**config.mk**
```make
export PLATFORM = asap7
export DESIGN_NAME = mac_bus_ctrl
export DESIGN_NICKNAME = d
export VERILOG_FILES = /design/src/rtl/mac_bus_pkg.sv /design/src/rtl/mac_addr_decode.sv /design/src/rtl/mac_bus_ctrl.sv
export SDC_FILE = /design/constraint.sdc
export NUM_CORES = 1
export LEC_CHECK = 0
export ABC_AREA = 1
export BUFFER_PORTS_ARGS = -buffer_cell BUFx2_ASAP7_75t_R
export CAP_MARGIN = 20
export CELL_PAD_IN_SITES_DETAIL_PLACEMENT = 0
export CELL_PAD_IN_SITES_GLOBAL_PLACEMENT = 2
export CORE_MARGIN = 2.5
export CORE_UTILIZATION = 30
export CORNER = BC
export DETAILED_ROUTE_END_ITERATION = 7
export GPL_TIMING_DRIVEN = 0
export PLACE_DENSITY_LB_ADDON = 0.25
export SLEW_MARGIN = 20
export SYNTH_ARGS = -nofsm -noshare
export SYNTH_HDL_FRONTEND = slang
export SYNTH_SLANG_ARGS = --single-unit
```
**constraint.sdc**
```tcl
# times in ps, capacitances in fF
create_clock -name clk -period 302 [get_ports clk]
set_clock_uncertainty 20 [all_clocks]
set_input_delay 30.2 -clock clk [delete_from_list [all_inputs] [get_ports clk]]
set_output_delay 30.2 -clock clk [all_outputs]
set_load 5 [all_outputs]
```
**src/rtl/mac_bus_pkg.sv**
```systemverilog
// mac_bus_pkg: shared types and constants for the Mac Plus bus controller.
// Holds the region/state encodings, the address map and default wait states.
package mac_bus_pkg;

    typedef enum logic [2:0] {
        RG_NONE,
        RG_RAM,
        RG_ROM,
        RG_SCSI,
        RG_SCC,
        RG_IWM,
        RG_VIA,
        RG_IACK
    } region_t;

    typedef enum logic [2:0] {
        ST_IDLE,
        ST_DECODE,
        ST_WAIT,
        ST_ACK,
        ST_BERR
    } state_t;

    localparam logic [23:0] RAM_BASE  = 24'h000000;
    localparam logic [23:0] RAM_MASK  = 24'hC00000;
    localparam logic [23:0] ROM_BASE  = 24'h400000;
    localparam logic [23:0] ROM_MASK  = 24'hF00000;
    localparam logic [23:0] SCSI_BASE = 24'h580000;
    localparam logic [23:0] SCSI_MASK = 24'hF80000;
    localparam logic [23:0] SCCR_BASE = 24'h800000;
    localparam logic [23:0] SCCW_BASE = 24'hA00000;
    localparam logic [23:0] SCC_MASK  = 24'hE00000;
    localparam logic [23:0] IWM_BASE  = 24'hC00000;
    localparam logic [23:0] IWM_MASK  = 24'hE00000;
    localparam logic [23:0] VIA_BASE  = 24'hE80000;
    localparam logic [23:0] VIA_MASK  = 24'hF80000;

    localparam int DEF_ROM_WS  = 1;
    localparam int DEF_SCSI_WS = 2;
    localparam int DEF_TMO     = 63;

    localparam int WS_W = 4;
    localparam int WD_W = 6;

    function automatic logic addr_hit(
        input logic [23:0] a,
        input logic [23:0] base,
        input logic [23:0] mask
    );
        return (a & mask) == base;
    endfunction

endpackage

```
**src/rtl/mac_addr_decode.sv**
```systemverilog
// mac_addr_decode: combinational CPU cycle -> region decode.
// Earlier tests take priority; IACK overrides any address.
module mac_addr_decode
    import mac_bus_pkg::*;
(
    input  logic [23:0] i_addr,
    input  logic [2:0]  i_fc,
    input  logic        i_rw_n,
    input  logic        i_overlay,
    output logic [2:0]  o_region
);

    region_t w_region;

    always_comb begin
        w_region = RG_NONE;
        if (i_fc == 3'b111)
            w_region = RG_IACK;
        else if (addr_hit(i_addr, RAM_BASE, RAM_MASK))
            w_region = i_overlay ? RG_ROM : RG_RAM;
        else if (addr_hit(i_addr, ROM_BASE, ROM_MASK))
            w_region = RG_ROM;
        else if (addr_hit(i_addr, SCSI_BASE, SCSI_MASK))
            w_region = RG_SCSI;
        else if (i_rw_n && addr_hit(i_addr, SCCR_BASE, SCC_MASK))
            w_region = RG_SCC;
        else if (!i_rw_n && addr_hit(i_addr, SCCW_BASE, SCC_MASK))
            w_region = RG_SCC;
        else if (addr_hit(i_addr, IWM_BASE, IWM_MASK))
            w_region = RG_IWM;
        else if (addr_hit(i_addr, VIA_BASE, VIA_MASK))
            w_region = RG_VIA;
    end

    assign o_region = w_region;

endmodule

```
**src/rtl/mac_bus_ctrl.sv**
```systemverilog
// mac_bus_ctrl: 68000 slave bus controller for the Mac Plus memory map.
// Define BUS_TIMEOUT_EN to enable the watchdog and bus-error path.
module mac_bus_ctrl
    import mac_bus_pkg::*;
#(
    parameter int ROM_WS  = DEF_ROM_WS,
    parameter int SCSI_WS = DEF_SCSI_WS,
    parameter int TMO     = DEF_TMO
) (
    input  logic        clk,
    input  logic        reset,
    input  logic        phi1,
    input  logic        phi2,
    input  logic        as_n,
    input  logic        uds_n,
    input  logic        lds_n,
    input  logic        rw_n,
    input  logic [2:0]  fc,
    input  logic [23:0] addr,
    input  logic        overlay,
    input  logic        ram_ready,
    output logic        dtack_n,
    output logic        vpa_n,
    output logic        berr,
    output logic        sel_ram,
    output logic        sel_rom,
    output logic        sel_scsi,
    output logic        sel_scc,
    output logic        sel_iwm,
    output logic        sel_via
);

    state_t          r_state;
    state_t          w_state_nxt;
    region_t         r_region;
    region_t         w_region_nxt;
    logic [2:0]      w_dec_raw;
    logic [WS_W-1:0] r_cnt;
    logic [WS_W-1:0] w_cnt_nxt;
    logic [WS_W-1:0] w_ws;
    logic            w_ready;
    logic            w_tmo;
    logic            w_none_err;
    logic [5:0]      w_sel;
    logic            w_dtack_n;
    logic            w_vpa_n;
    logic            w_berr;
    logic [5:0]      r_sel;
    logic            r_dtack_n;
    logic            r_vpa_n;
    logic            r_berr;
    logic            w_unused;

    assign w_unused = ^{phi1, uds_n, lds_n, (TMO != 0)};

    mac_addr_decode u_dec (
        .i_addr    (addr),
        .i_fc      (fc),
        .i_rw_n    (rw_n),
        .i_overlay (overlay),
        .o_region  (w_dec_raw)
    );

    function automatic logic [WS_W-1:0] ws_of(input region_t rg);
        case (rg)
            RG_ROM:  return WS_W'(ROM_WS);
            RG_SCSI: return WS_W'(SCSI_WS);
            default: return '0;
        endcase
    endfunction

`ifdef BUS_TIMEOUT_EN
    logic [WD_W-1:0] r_wd;

    always_ff @(posedge clk or posedge reset) begin
        if (reset)
            r_wd <= '0;
        else if (r_state != ST_DECODE && r_state != ST_WAIT)
            r_wd <= '0;
        else if (phi2)
            r_wd <= r_wd + 1'b1;
    end

    assign w_tmo      = (r_wd == WD_W'(TMO - 1));
    assign w_none_err = (r_region == RG_NONE);
`else
    assign w_tmo      = 1'b0;
    assign w_none_err = 1'b0;
`endif

    always_ff @(posedge clk or posedge reset) begin
        if (reset) begin
            r_state  <= ST_IDLE;
            r_region <= RG_NONE;
            r_cnt    <= '0;
        end else begin
            r_state  <= w_state_nxt;
            r_region <= w_region_nxt;
            r_cnt    <= w_cnt_nxt;
        end
    end

    assign w_ready = (r_region != RG_RAM) || ram_ready;
    assign w_ws    = ws_of(r_region);

    // A zero-wait region may acknowledge straight out of DECODE;
    // otherwise WAIT is entered already one tick into its wait.
    always_comb begin
        w_state_nxt  = r_state;
        w_region_nxt = r_region;
        w_cnt_nxt    = r_cnt;
        if (phi2) begin
            case (r_state)
                ST_IDLE: begin
                    if (!as_n) begin
                        w_state_nxt  = ST_DECODE;
                        w_region_nxt = region_t'(w_dec_raw);
                    end
                end
                ST_DECODE: begin
                    if (as_n)
                        w_state_nxt = ST_IDLE;
                    else if (w_none_err)
                        w_state_nxt = ST_BERR;
                    else if (w_ws == '0 && w_ready)
                        w_state_nxt = ST_ACK;
                    else if (w_tmo)
                        w_state_nxt = ST_BERR;
                    else begin
                        w_state_nxt = ST_WAIT;
                        w_cnt_nxt   = (w_ws == '0) ? '0 : w_ws - 1'b1;
                    end
                end
                ST_WAIT: begin
                    if (as_n)
                        w_state_nxt = ST_IDLE;
                    else if (r_cnt == '0 && w_ready)
                        w_state_nxt = ST_ACK;
                    else if (w_tmo)
                        w_state_nxt = ST_BERR;
                    else if (r_cnt != '0)
                        w_cnt_nxt = r_cnt - 1'b1;
                end
                ST_ACK, ST_BERR: begin
                    if (as_n)
                        w_state_nxt = ST_IDLE;
                end
                default: w_state_nxt = ST_IDLE;
            endcase
        end
    end

    always_comb begin
        w_sel     = '0;
        w_dtack_n = 1'b1;
        w_vpa_n   = 1'b1;
        w_berr    = (w_state_nxt == ST_BERR);
        if (w_state_nxt == ST_WAIT || w_state_nxt == ST_ACK ||
            w_state_nxt == ST_BERR) begin
            case (w_region_nxt)
                RG_RAM:  w_sel = 6'b100000;
                RG_ROM:  w_sel = 6'b010000;
                RG_SCSI: w_sel = 6'b001000;
                RG_SCC:  w_sel = 6'b000100;
                RG_IWM:  w_sel = 6'b000010;
                RG_VIA:  w_sel = 6'b000001;
                default: w_sel = 6'b000000;
            endcase
        end
        if (w_state_nxt == ST_ACK) begin
            if (w_region_nxt == RG_VIA || w_region_nxt == RG_IACK)
                w_vpa_n = 1'b0;
            else
                w_dtack_n = 1'b0;
        end
    end

    always_ff @(posedge clk or posedge reset) begin
        if (reset) begin
            r_sel     <= '0;
            r_dtack_n <= 1'b1;
            r_vpa_n   <= 1'b1;
            r_berr    <= 1'b0;
        end else begin
            r_sel     <= w_sel;
            r_dtack_n <= w_dtack_n;
            r_vpa_n   <= w_vpa_n;
            r_berr    <= w_berr;
        end
    end

    assign dtack_n  = r_dtack_n;
    assign vpa_n    = r_vpa_n;
    assign berr     = r_berr;
    assign sel_ram  = r_sel[5];
    assign sel_rom  = r_sel[4];
    assign sel_scsi = r_sel[3];
    assign sel_scc  = r_sel[2];
    assign sel_iwm  = r_sel[1];
    assign sel_via  = r_sel[0];

endmodule

```
==> results of run 1 <==
## layer usage
metal  vias up  track usage [%]  part of all wire (%)
M1         554                -                     -
M2         689            5.842                    47
M6           0                0                     0
M3          28            4.190                    40
M5           0           0.7682                   3.4
M4           9            1.708                   9.3
M7           -                0                     0
## layout make-up
| type | instances | area [sq um] |
|---|---|---|
| Tap cell | 58 | 1.691 |
| Clock buffer | 4 | 0.4520 |
| Tie cell | 19 | 0.8311 |
| Inverter | 38 | 1.866 |
| Fill cell | 330 | 38.93 |
| Timing Repair Buffer | 24 | 1.750 |
| Multi-Input combinational cell | 99 | 11.55 |
| Sequential cell | 19 | 7.203 |
## what timing repair did
action                                 in CTS  in global routing
setup endpoints to repair                   0                  0
resized for setup                           0                  0
endpoints found under the hold margin       1                  0
setup buffers                               0                  0
hold buffers                                1                  0
## worst min-delay path by stage
| stage | from | to | slack [ps] | cells after the start |
|---|---|---|---|---|
| after floorplan | phi2 | r_state[1] | 9 | 1 |
| after global placement | r_cnt[3] | r_cnt[3] | 19 | 1 |
| after detailed placement | r_cnt[3] | r_cnt[3] | 20 | 1 |
| after CTS | phi2 | r_state[1] | 0.1 | 3 |
| after global routing | phi2 | r_state[1] | 0.1 | 3 |
| final | reset | berr | 2 | 2 |
## cell usage after synthesis (2+ instances only)
| cell type | instances |
|---|---|
| AO21x1 | 2 |
| INVx2 | 8 |
| NOR2x2 | 5 |
| DFFASRHQNx1 | 19 |
| NOR3x1 | 2 |
| NAND2x2 | 8 |
| NOR2x1 | 18 |
| NAND2x1 | 14 |
| OA21x2 | 3 |
| NAND3x2 | 2 |
| NAND3x1 | 7 |
| INVx1 | 28 |
| AND2x2 | 2 |
| AOI21x1 | 15 |
| AND3x1 | 3 |
| OAI21x1 | 12 |
## sequential cells by signal, indices dropped and copies added, names as in the netlist
signal,flops
r_cnt,4
r_region,3
r_state,3
r_sel,6
berr,1
dtack_n,1
vpa_n,1
## cells by family (layout without fill, tap and decap cells)
group                  Yosys count  count (layout)  share of synthesized area, %
buffers and inverters           38              66                         9.033
AO/OA/AOI/OAI                   34              34                         18.84
XOR/XNOR                         1               1                        0.7763
other                            1              19                        0.2117
flip-flops                      19              19                         34.86
AND/OR/NAND/NOR                 64              64                         36.27
## stage by stage
stage	hold slack, ps	cell area (sq um)
final	1.526	25.34
after CTS	0.1157	25.34
after detailed placement	19.72	24.82
after global placement	18.68	24.82
after floorplan	9.428	21.45
after global routing	0.1479	25.34
## critical path, stage by stage (launching register included)
cell and delay (ps):
DFFASRHQNx1 59, AND2x4 25, INVx5 7, NOR2x2 15
NAND2x2 13, OAI21x1 27, NOR2x1 20, NAND2x2 12
## power breakdown
group | switching (uW) | internal [uW]
Combinational | 136 | 69.1
Clock | 31.4 | 35.9
Sequential | 23.0 | 99.8
Total | 190 | 205
==> impl_results.md, run 1 <==
* Status: finished clean
* Die area at about 180 sq um
* CP endpoint: vpa_n
* Syn Area/Cell at about 0.13 sq um
* CTS buffer count at 3
* Layout cell share with drive strength beyond 1 at roughly 31%
* Setup Crit Path Kind: flop to flop
* Maxcap violations at 0
* Sequential area share after synthesis at between 30% and 40%
* Area leader, netlist: DFFASRHQNx1
* Required @ worst endpoint at slightly above 300 ps
* DR WL M3 at ~140 um
* F_max at roughly 4.7 GHz
* Ranking of synthesized cells by area: DFFASRHQNx1 35%, AOI21x1 8.5%, NOR2x1 7.6%
* Detailed-route DRC error count at 0
* Peak VDD IR at 2875 uV
* Routed wire per std cell at 1.356 um
* Pre-CTS setup slack at 91.88 ps
* CTS tree: built
* Crit Reg-Reg Startpoint: r_state[0]
* M2 wire length at approximately 170 um
* Final Net Count at between 200 and 250
* Post-synth top area share at between 30% and 40%
* Clock Latency Late Sink at 34 ps
* Worst Slack Setup Final at just under 90 ps
* RD Place Congestion at 0.5097
* GRT overflow at 0
* Synthesis warning total at 1
* Final Hold Vio Count at 0
* Overall power at slightly below 400 uW
* Worst-path clk slew at ~26 ps
* Placed Cells at 256
* Ys async rst share at 100.0%
* Diodes inserted at 0
* Root buffer cell: BUFx2
* CTS H-tree depth at 1
* Post-route ant nets at 0
* Post-synth top flop: DFFASRHQNx1
* Period utilisation layout at 70.71%
* Tmin final at roughly 210 ps
* P per Cell Area at approximately 16,000 nW/um^2
* DIE HEIGHT at 13.30 um
* Cells after synthesis at between 150 and 200
* RSZ-0062 raised after global routing: false
* Vias at around 1,300
* DPL Wire Length at approximately 320 um
* Final setup vio count at 0
* GRT Util Overall at about 2.5%
* Commonest non-fill, non-tap cell in the layout: INVx1
* Port bufs at 23
* CP startpoint: r_state[0]
* Utilization after layout at 39.43%
* IO Count at 46
* Setup TNS at 0 ps
* Synth unique cells at 25
* Initial Util at around 32%
* Largest net degree at the start of global routing at 20
* Worst hold path class: primary input to async pin
* Core box area at around 64 sq um
* Crit path DAT at ~220 ps
* Vias per std cell at 4.904
* First-pass GRT wire length at approximately 590 um
* Reg-to-reg slack, setup at between 80 and 90 ps
* Crit Path Max Fanout at 5
* Fin cells at between 200 and 300
* Vias in the first global route at around 1,300
* Clock Path Buffers at 2
* M4 Routed Length at between 30 and 40 um
* R2R cell count at 7
* Worst setup EP type: flop
* Pre-Repair DR Iteration Count at 3
* Max-slew violations at 0
* RR Endpoint: vpa_n
* Synth Register Bits at 19
* Clock Sinks at 19
* Post-Syn Area at about 21 sq um
* Synthesis-to-finish area growth at 22.65%
* Relative slew slack at between 60 and 70%
* Startpoint Class: flop
* Initial DRC count at 38
* Drt total wl at between 300 and 400 um
* DIE WIDTH at roughly 13 um
* Slew of the pin with the lowest slew margin at approximately 120 ps
* Row count at 29
* Pleak at ~0.012 uW
* Most frequent cells in the layout: 28 x INVx1, 27 x BUFx2, 19 x DFFASRHQNx1, 19 x TIEHIx1, 18 x NOR2x1
No activity file was read; power rests on OpenSTA's default activity.
==> inputs of run 2 (changes only) <==
==> constraint.sdc (replaced) <==
# times in ps, capacitances in fF
create_clock -name clk -period 220 [get_ports clk]
set_clock_uncertainty 20 [all_clocks]
set_input_delay 22 -clock clk [delete_from_list [all_inputs] [get_ports clk]]
set_output_delay 22 -clock clk [all_outputs]
set_load 5 [all_outputs]
==> impl_results.md, run 2 (synthesis results as in run 1) <==
* DIE HEIGHT at 13.30 um (unchanged)
* CP most frequent cell: NAND2x2
* CTS tree: built
* Most frequent cells in the layout: 31 x BUFx2, 28 x INVx1, 19 x DFFASRHQNx1, 19 x TIEHIx1, 18 x NOR2x1
* Hold slack at 2.964 ps (+1.439 ps)
* Relative slew slack at 61.65% (-0.25 points)
* Setup TNS at 0 ps (unchanged)
* Final Hold Vio Count at 0 (unchanged)
* DPL Wire Length at 317.4 um (unchanged)
* Pre-Repair DR Iteration Count at 2 (-1)
* Startpoint Class: flop
* Pleak at 0.01309 uW (+4.9%)
* Required @ worst endpoint at 222 ps (-82 ps)
* Post-route ant nets at 0 (unchanged)
* Final instance area at 25.98 sq um (+2.5%)
* Slew of the pin with the lowest slew margin at 122.7 ps (+0.8117 ps)
* Most flops, register: r_sel
* Reg-to-reg slack, setup at 9 ps (-79 ps)
* CP max stage cell: DFFASRHQNx1
* Setup Crit Path Kind: flop to flop
* Crit Reg-Reg Startpoint: r_state[0]
* Worst hold path class: primary input to flop
* Vias at 1,322 (+3.3%)
* Root buffer cell: BUFx2
* Max incr delay on CP at 57 ps (-2 ps)
* Peak VDD IR at 3962 uV (+38%)
* Layout cell share with drive strength beyond 1 at 33.18% (+2.6 points)
* Worst setup EP type: flop
* Diodes inserted at 0 (unchanged)
* Initial Util at 32.15% (unchanged)
* RSZ-0062 raised after global routing: false
* M4 Routed Length at 33 um (unchanged)
* Crit Path Max Fanout at 5 (unchanged)
* Hold Path Sink: r_state[2]
* Final setup vio count at 0 (unchanged)
* RD Place Congestion at 0.5097 (unchanged)
* Port bufs at 23 (unchanged)
* Maxcap violations at 0 (unchanged)
* CTS H-tree depth at 1 (unchanged)
* Biggest regs: r_sel: 6 flops, r_cnt: 4 flops
* Crit path DAT at 213 ps (-3 ps)
* Crit-path cells: AND2x4 > INVx5 > NOR2x2 > NAND2x2 > OAI21x1 > NOR2x1 > NAND2x2
* Clock Sinks at 19 (unchanged)
* R2R cell count at 7 (unchanged)
* IO Count at 46 (unchanged)
* RR Endpoint: vpa_n
* Final Net Count at 249 (+3.3%)
* Worst-path clk slew at 26 ps (about the same)
* M2 wire length at 169 um (+1.2%)
* Max-slew violations at 0 (unchanged)
* Fin cells at 269 (+3.1%)
* DR WL M3 at 147 um (+4.3%)
* Vias in the first global route at 1,267 (+0.64%)
* First-pass GRT wire length at 593 um (+0.17%)
* GRT overflow at 0 (unchanged)
* P per Cell Area at 21,280 nW/um^2 (+36%)
* Clock Path Buffers at 2 (unchanged)
* Die area at 176.8 sq um (unchanged)
* Synthesis-to-finish area growth at 25.76%
* GRT Util Overall at 2.540% (+0.0038 points)
* DIE WIDTH at 13.30 um (unchanged)
* Hold Path Depth at 5
* Utilization after layout at 40.43% (+1.0 points)
* Status: finished clean
* Placed Area at 24.82 sq um (unchanged)
* Vias per std cell at 4.914 (+0.21%)
* Period utilisation layout at 95.90% (+25 points)
* Clock Latency Late Sink at 34 ps (about the same)
* Core box area at 64.27 sq um (unchanged)
* Placed Cells at 256 (unchanged)
* Largest net degree at the start of global routing at 20 (unchanged)
* Min-Delay Startpoint: as_n
* Detailed-route DRC error count at 0 (unchanged)
* Initial DRC count at 33 (-13%)
* Drt total wl at 362 um (+2.3%)
* Tmin final at 211.0 ps (-2.580 ps)
* Routed wire per std cell at 1.346 um (-0.78%)
* Post_cts resized at 0 (unchanged)
* F_max at 4.740 GHz (+1.2%)
* Row count at 29 (unchanged)
* CTS buffer count at 3 (unchanged)
* Max reg flops at 6 (unchanged)
* Commonest non-fill, non-tap cell in the layout: BUFx2
## run 2: cell types whose count changed in the layout (fill, tap and decap cells not counted)
| cell | previous run | this run |
|---|---|---|
| BUFx2 | 27 | 31 |
| BUFx3 | 0 | 4 |
## run 2: how the worst max path moves through the flow
stage                from        to  slack, ps
4_1_cts        r_state[0]     vpa_n          5
3_3_place_gp   r_state[0]  r_sel[2]         11
5_1_grt        r_state[1]  r_sel[0]        0.2
3_5_place_dp   r_state[0]     vpa_n         10
2_1_floorplan  r_state[0]     vpa_n         19
6_report       r_state[0]     vpa_n          9
## run 2: metal layers
layer  global-route usage (%)  share of wire [%]
M7                          0                  0
M6                          0                  0
M5                     0.7682                3.3
M4                      1.642                9.1
M3                      4.173                 41
M2                      5.939                 47
## run 2: final cells by class
| class | instances | area, sq um |
|---|---|---|
| well taps | 58 | 1.691 |
| repair buffers | 32 | 2.391 |
| multi-input cells | 99 | 11.55 |
| inverters | 38 | 1.866 |
| fillers | 337 | 38.29 |
| flip-flops and latches | 19 | 7.203 |
| clock buffers | 4 | 0.4520 |
| tie cells | 19 | 0.8311 |
## run 2: stage by stage
stage | total power [uW] | setup slack, ps
5_1_grt | 575.9 | 0.2303
3_3_place_gp | 453.4 | 11.23
4_1_cts | 550.7 | 4.933
6_report | 552.9 | 9.024
3_5_place_dp | 455.5 | 9.879
2_1_floorplan | 419.8 | 19.49
## run 2: worst max-delay path, delay by kind of cell (launching register included)
kind | cells | cell delay, ps
buf+inv | 1 | 7
compound gates | 1 | 27
simple gates | 5 | 84
flops | 1 | 57
## run 2: power breakdown
part | internal (uW) | switching (uW) | total (uW) | leakage [uW]
sequential | 137 | 30.8 | 168 | 0.00206
combinational | 103 | 190 | 292 | 0.0107
clock | 49.3 | 43.5 | 92.8 | 0.000359
## run 2: repair_timing
item                       4_1_cts  5_1_grt
setup endpoints to repair        0        7
hold endpoints to repair        21        0
hold buffers                     5        0
setup buffers                    0        4
==> inputs of run 3 (changes only) <==
--- a/config.mk
+++ b/config.mk
@@ -5,7 +5,6 @@
 export SDC_FILE = /design/constraint.sdc
 export NUM_CORES = 1
 export LEC_CHECK = 0
-export ABC_AREA = 1
 export BUFFER_PORTS_ARGS = -buffer_cell BUFx2_ASAP7_75t_R
 export CAP_MARGIN = 20
 export CELL_PAD_IN_SITES_DETAIL_PLACEMENT = 0
==> impl_results.md, run 3 <==
* Status: finished clean
* CTS tree: built
* Port bufs at 19 (-17%)
* M2 wire length at 174 um (+3.0%)
* Post-route ant nets at 0 (unchanged)
* Initial Util at 31.45% (-0.69 points)
* Worst hold path class: primary input to flop
* Combinational share of power at 54.8% (+1.9 points)
* Routed wire per std cell at 1.520 um (+13%)
* Final setup vio count at 0 (unchanged)
* Most common cell in the synthesized netlist: INVx1
* IO Count at 46 (unchanged)
* Synthesis-to-finish area growth at 25.29%
* Commonest cells in the netlist: 26 x INVx1, 19 x DFFASRHQNx1, 9 x AND3x1, 8 x NOR2x1
* Fill cells at 306 (-9.2%)
* CTS H-tree depth at 1 (unchanged)
* Row count at 28 (-3.4%)
* Final Hold Vio Count at 0 (unchanged)
* M4 Routed Length at 29 um (-12%)
* Synth unique cells at 40 (+60%)
* Highest routed layer: M5
* Startpoint Class: flop
* Sequential area share after synthesis at 38.68% (+3.8 points)
* First-pass GRT wire length at 608 um (+2.5%)
* CTS buffer count at 3 (unchanged)
* F_max at 4.641 GHz (-2.1%)
* Largest net degree at the start of global routing at 20 (unchanged)
* Sw frac at 41.83% (-5.9 points)
* Initial DRC count at 33 (unchanged)
* Die area at 165.8 sq um (-6.2%)
* Biggest regs: r_sel: 6 flops, r_cnt: 4 flops
* Worst setup EP type: flop
* Vias at 1,398 (+5.7%)
* Detailed-route DRC error count at 0 (unchanged)
* Core box area at 59.19 sq um (-7.9%)
* Vias per std cell at 5.730 (+17%)
* Synthesis warning total at 1 (unchanged)
* Post-synth top flop: DFFASRHQNx1
* GRT overflow at 0 (unchanged)
* Clock share of power at 14.8% (-2.0 points)
* Drt total wl at 371 um (+2.5%)
* DIE HEIGHT at 12.88 um (-3.2%)
* Worst-path clk slew at 25 ps (about the same)
* Maxcap violations at 0 (unchanged)
* Vias in the first global route at 1,234 (-2.6%)
* Part of the power in registers at 30.5% (+0.2 points)
* Most frequent cells in the layout: 30 x BUFx2, 26 x INVx1, 19 x DFFASRHQNx1, 19 x TIEHIx1, 9 x AND3x1
* Sequential cell area at 7.203 sq um (unchanged)
* Peak VDD IR at 4528 uV (+14%)
* GRT Util Overall at 2.781% (+0.24 points)
* Commonest non-fill, non-tap cell in the layout: BUFx2
* Synth Register Bits at 19 (unchanged)
* Layout cell share with drive strength beyond 1 at 32.98% (-0.20 points)
* Crit Path Max Fanout at 8 (+3)
* Tmin final at 215.5 ps (+4.481 ps)
* Root buffer cell: BUFx2
* Pre-Repair DR Iteration Count at 2 (unchanged)
* NetSw at 259.7 uW (-1.6%)
* Slew of the pin with the lowest slew margin at 122.1 ps (-0.6551 ps)
* Area leader, netlist: DFFASRHQNx1
* Most flops, register: r_sel
* Ranking of synthesized cells by area: DFFASRHQNx1 39%, INVx1 6.1%, AND3x1 4.2%
* Internal Power at 361.2 uW (+25%)
* Required @ worst endpoint at 222 ps (about the same)
* DR WL M3 at 150 um (+2.0%)
* Hold slack at 3.482 ps (+0.5178 ps)
* Max-slew violations at 0 (unchanged)
* Clock Path Buffers at 2 (unchanged)
* RSZ-0062 raised after global routing: false
* Final Net Count at 226 (-9.2%)
* RD Place Congestion at 0.5038 (-1.2%)
* Period utilisation layout at 97.94% (+2.0 points)
* Clock Latency Late Sink at 35 ps (about the same)
* Max reg flops at 6 (unchanged)
* DPL Wire Length at 300.5 um (-5.3%)
* Post-Syn Area at 18.62 sq um (-9.9%)
* Relative slew slack at 61.85% (+0.20 points)
* Pleak at 0.01134 uW (-13%)
* P per Cell Area at 26,620 nW/um^2 (+25%)
* Multi-input logic area at 9.244 sq um (-20%)
* Diodes inserted at 0 (unchanged)
* Setup TNS at 0 ps (unchanged)
* Setup Crit Path Kind: flop to flop
* Clock Sinks at 19 (unchanged)
* DIE WIDTH at 12.88 um (-3.2%)
* Crit path DAT at 218 ps (+5 ps)
* Cells after synthesis at 141 (-10%)
* Post-synth top area share at 38.68% (+3.8 points)
* Utilization after layout at 39.41% (-1.0 points)
* Ys async rst share at 100.0% (unchanged)
* Syn Area/Cell at 0.1320 sq um (+0.35%)
* Post_cts resized at 0 (unchanged)
run 3: changes by cell type after synthesis, moves of 7 or more:
cell,change
OAI21x1,-8
NOR2x1,-10
AOI21x1,-13
NAND3x1,-7
NAND2x2,-7
INVx2,-7
NAND2x1,-7
run 3: kinds of logic (layout without fill, tap and decap cells):
kind of cell           count (synthesis)  in the layout  share of synthesized area (%)
AND/OR/NAND/NOR                       50             50                          27.02
buffers and inverters                 36             65                          11.43
AO/OA/AOI/OAI                         33             33                          20.83
flip-flops                            19             19                          38.68
XOR/XNOR                               2              2                          1.801
other                                  1             19                         0.2349
run 3: through the flow:
stage                     std cells  total power (uW)  setup WS, ps  instance area [sq um]
after floorplan                 159             480.5         15.56                  19.41
after global placement          234             522.7         7.753                  22.42
after detailed placement        234             525.2         5.571                  22.42
after CTS                       243             618.7         1.289                  23.24
after global routing            244             645.5        0.3993                  23.33
final                           244             621.0         4.543                  23.33
run 3: path summary, 6_finish.rpt:
path	cells past startpoint	startpoint	to	slack [ps]
min in group asynchronous	3	reset	berr	4
max reg2reg	7	r_state[0]	r_sel[1]	5
min	4	as_n	r_state[1]	3
max	7	r_state[0]	r_sel[1]	5
min reg2reg	1	r_cnt[3]	r_cnt[3]	19
max in group asynchronous	3	reset	dtack_n	129
run 3: power by group through the flow:
stage | Clock [uW] | Sequential, uW | Combinational (uW)
6_report | 91.6 | 189 | 340
5_1_grt | 96.3 | 192 | 357
4_1_cts | 93.3 | 190 | 336
3_5_place_dp | 0 | 193 | 332
3_3_place_gp | 0 | 193 | 330
2_1_floorplan | 0 | 189 | 291
run 3: area by class of cell:
class,count,share of cell area (%)
repair buffers,25,7.875
tie cells,19,3.563
well taps,56,7.000
plain buffers,7,3.313
flip-flops and latches,19,30.88
inverters,29,5.813
multi-input cells,85,39.63
clock buffers,4,1.938
run 3: critical path: stages (launching register included):
cell and delay, ps:
DFFASRHQNx1 46, BUFx6f 18, NAND2x2 7, OR4x2 42, AND2x4 18, AO21x2 22, INVx4 6, AND3x2 19
run 3: layer usage:
layer,vias to the layer above,GRT usage (%)
M2,770,7.098
M7,-,0
M3,58,4.285
M1,558,-
M6,0,0
M4,12,1.468
M5,0,0.8339
run 3: repair_timing:
| item | in CTS | in global routing |
|---|---|---|
| endpoints found under the hold margin | 22 | 0 |
| setup endpoints to repair | 0 | 1 |
| hold buffers | 5 | 0 |
| setup buffers | 0 | 1 |
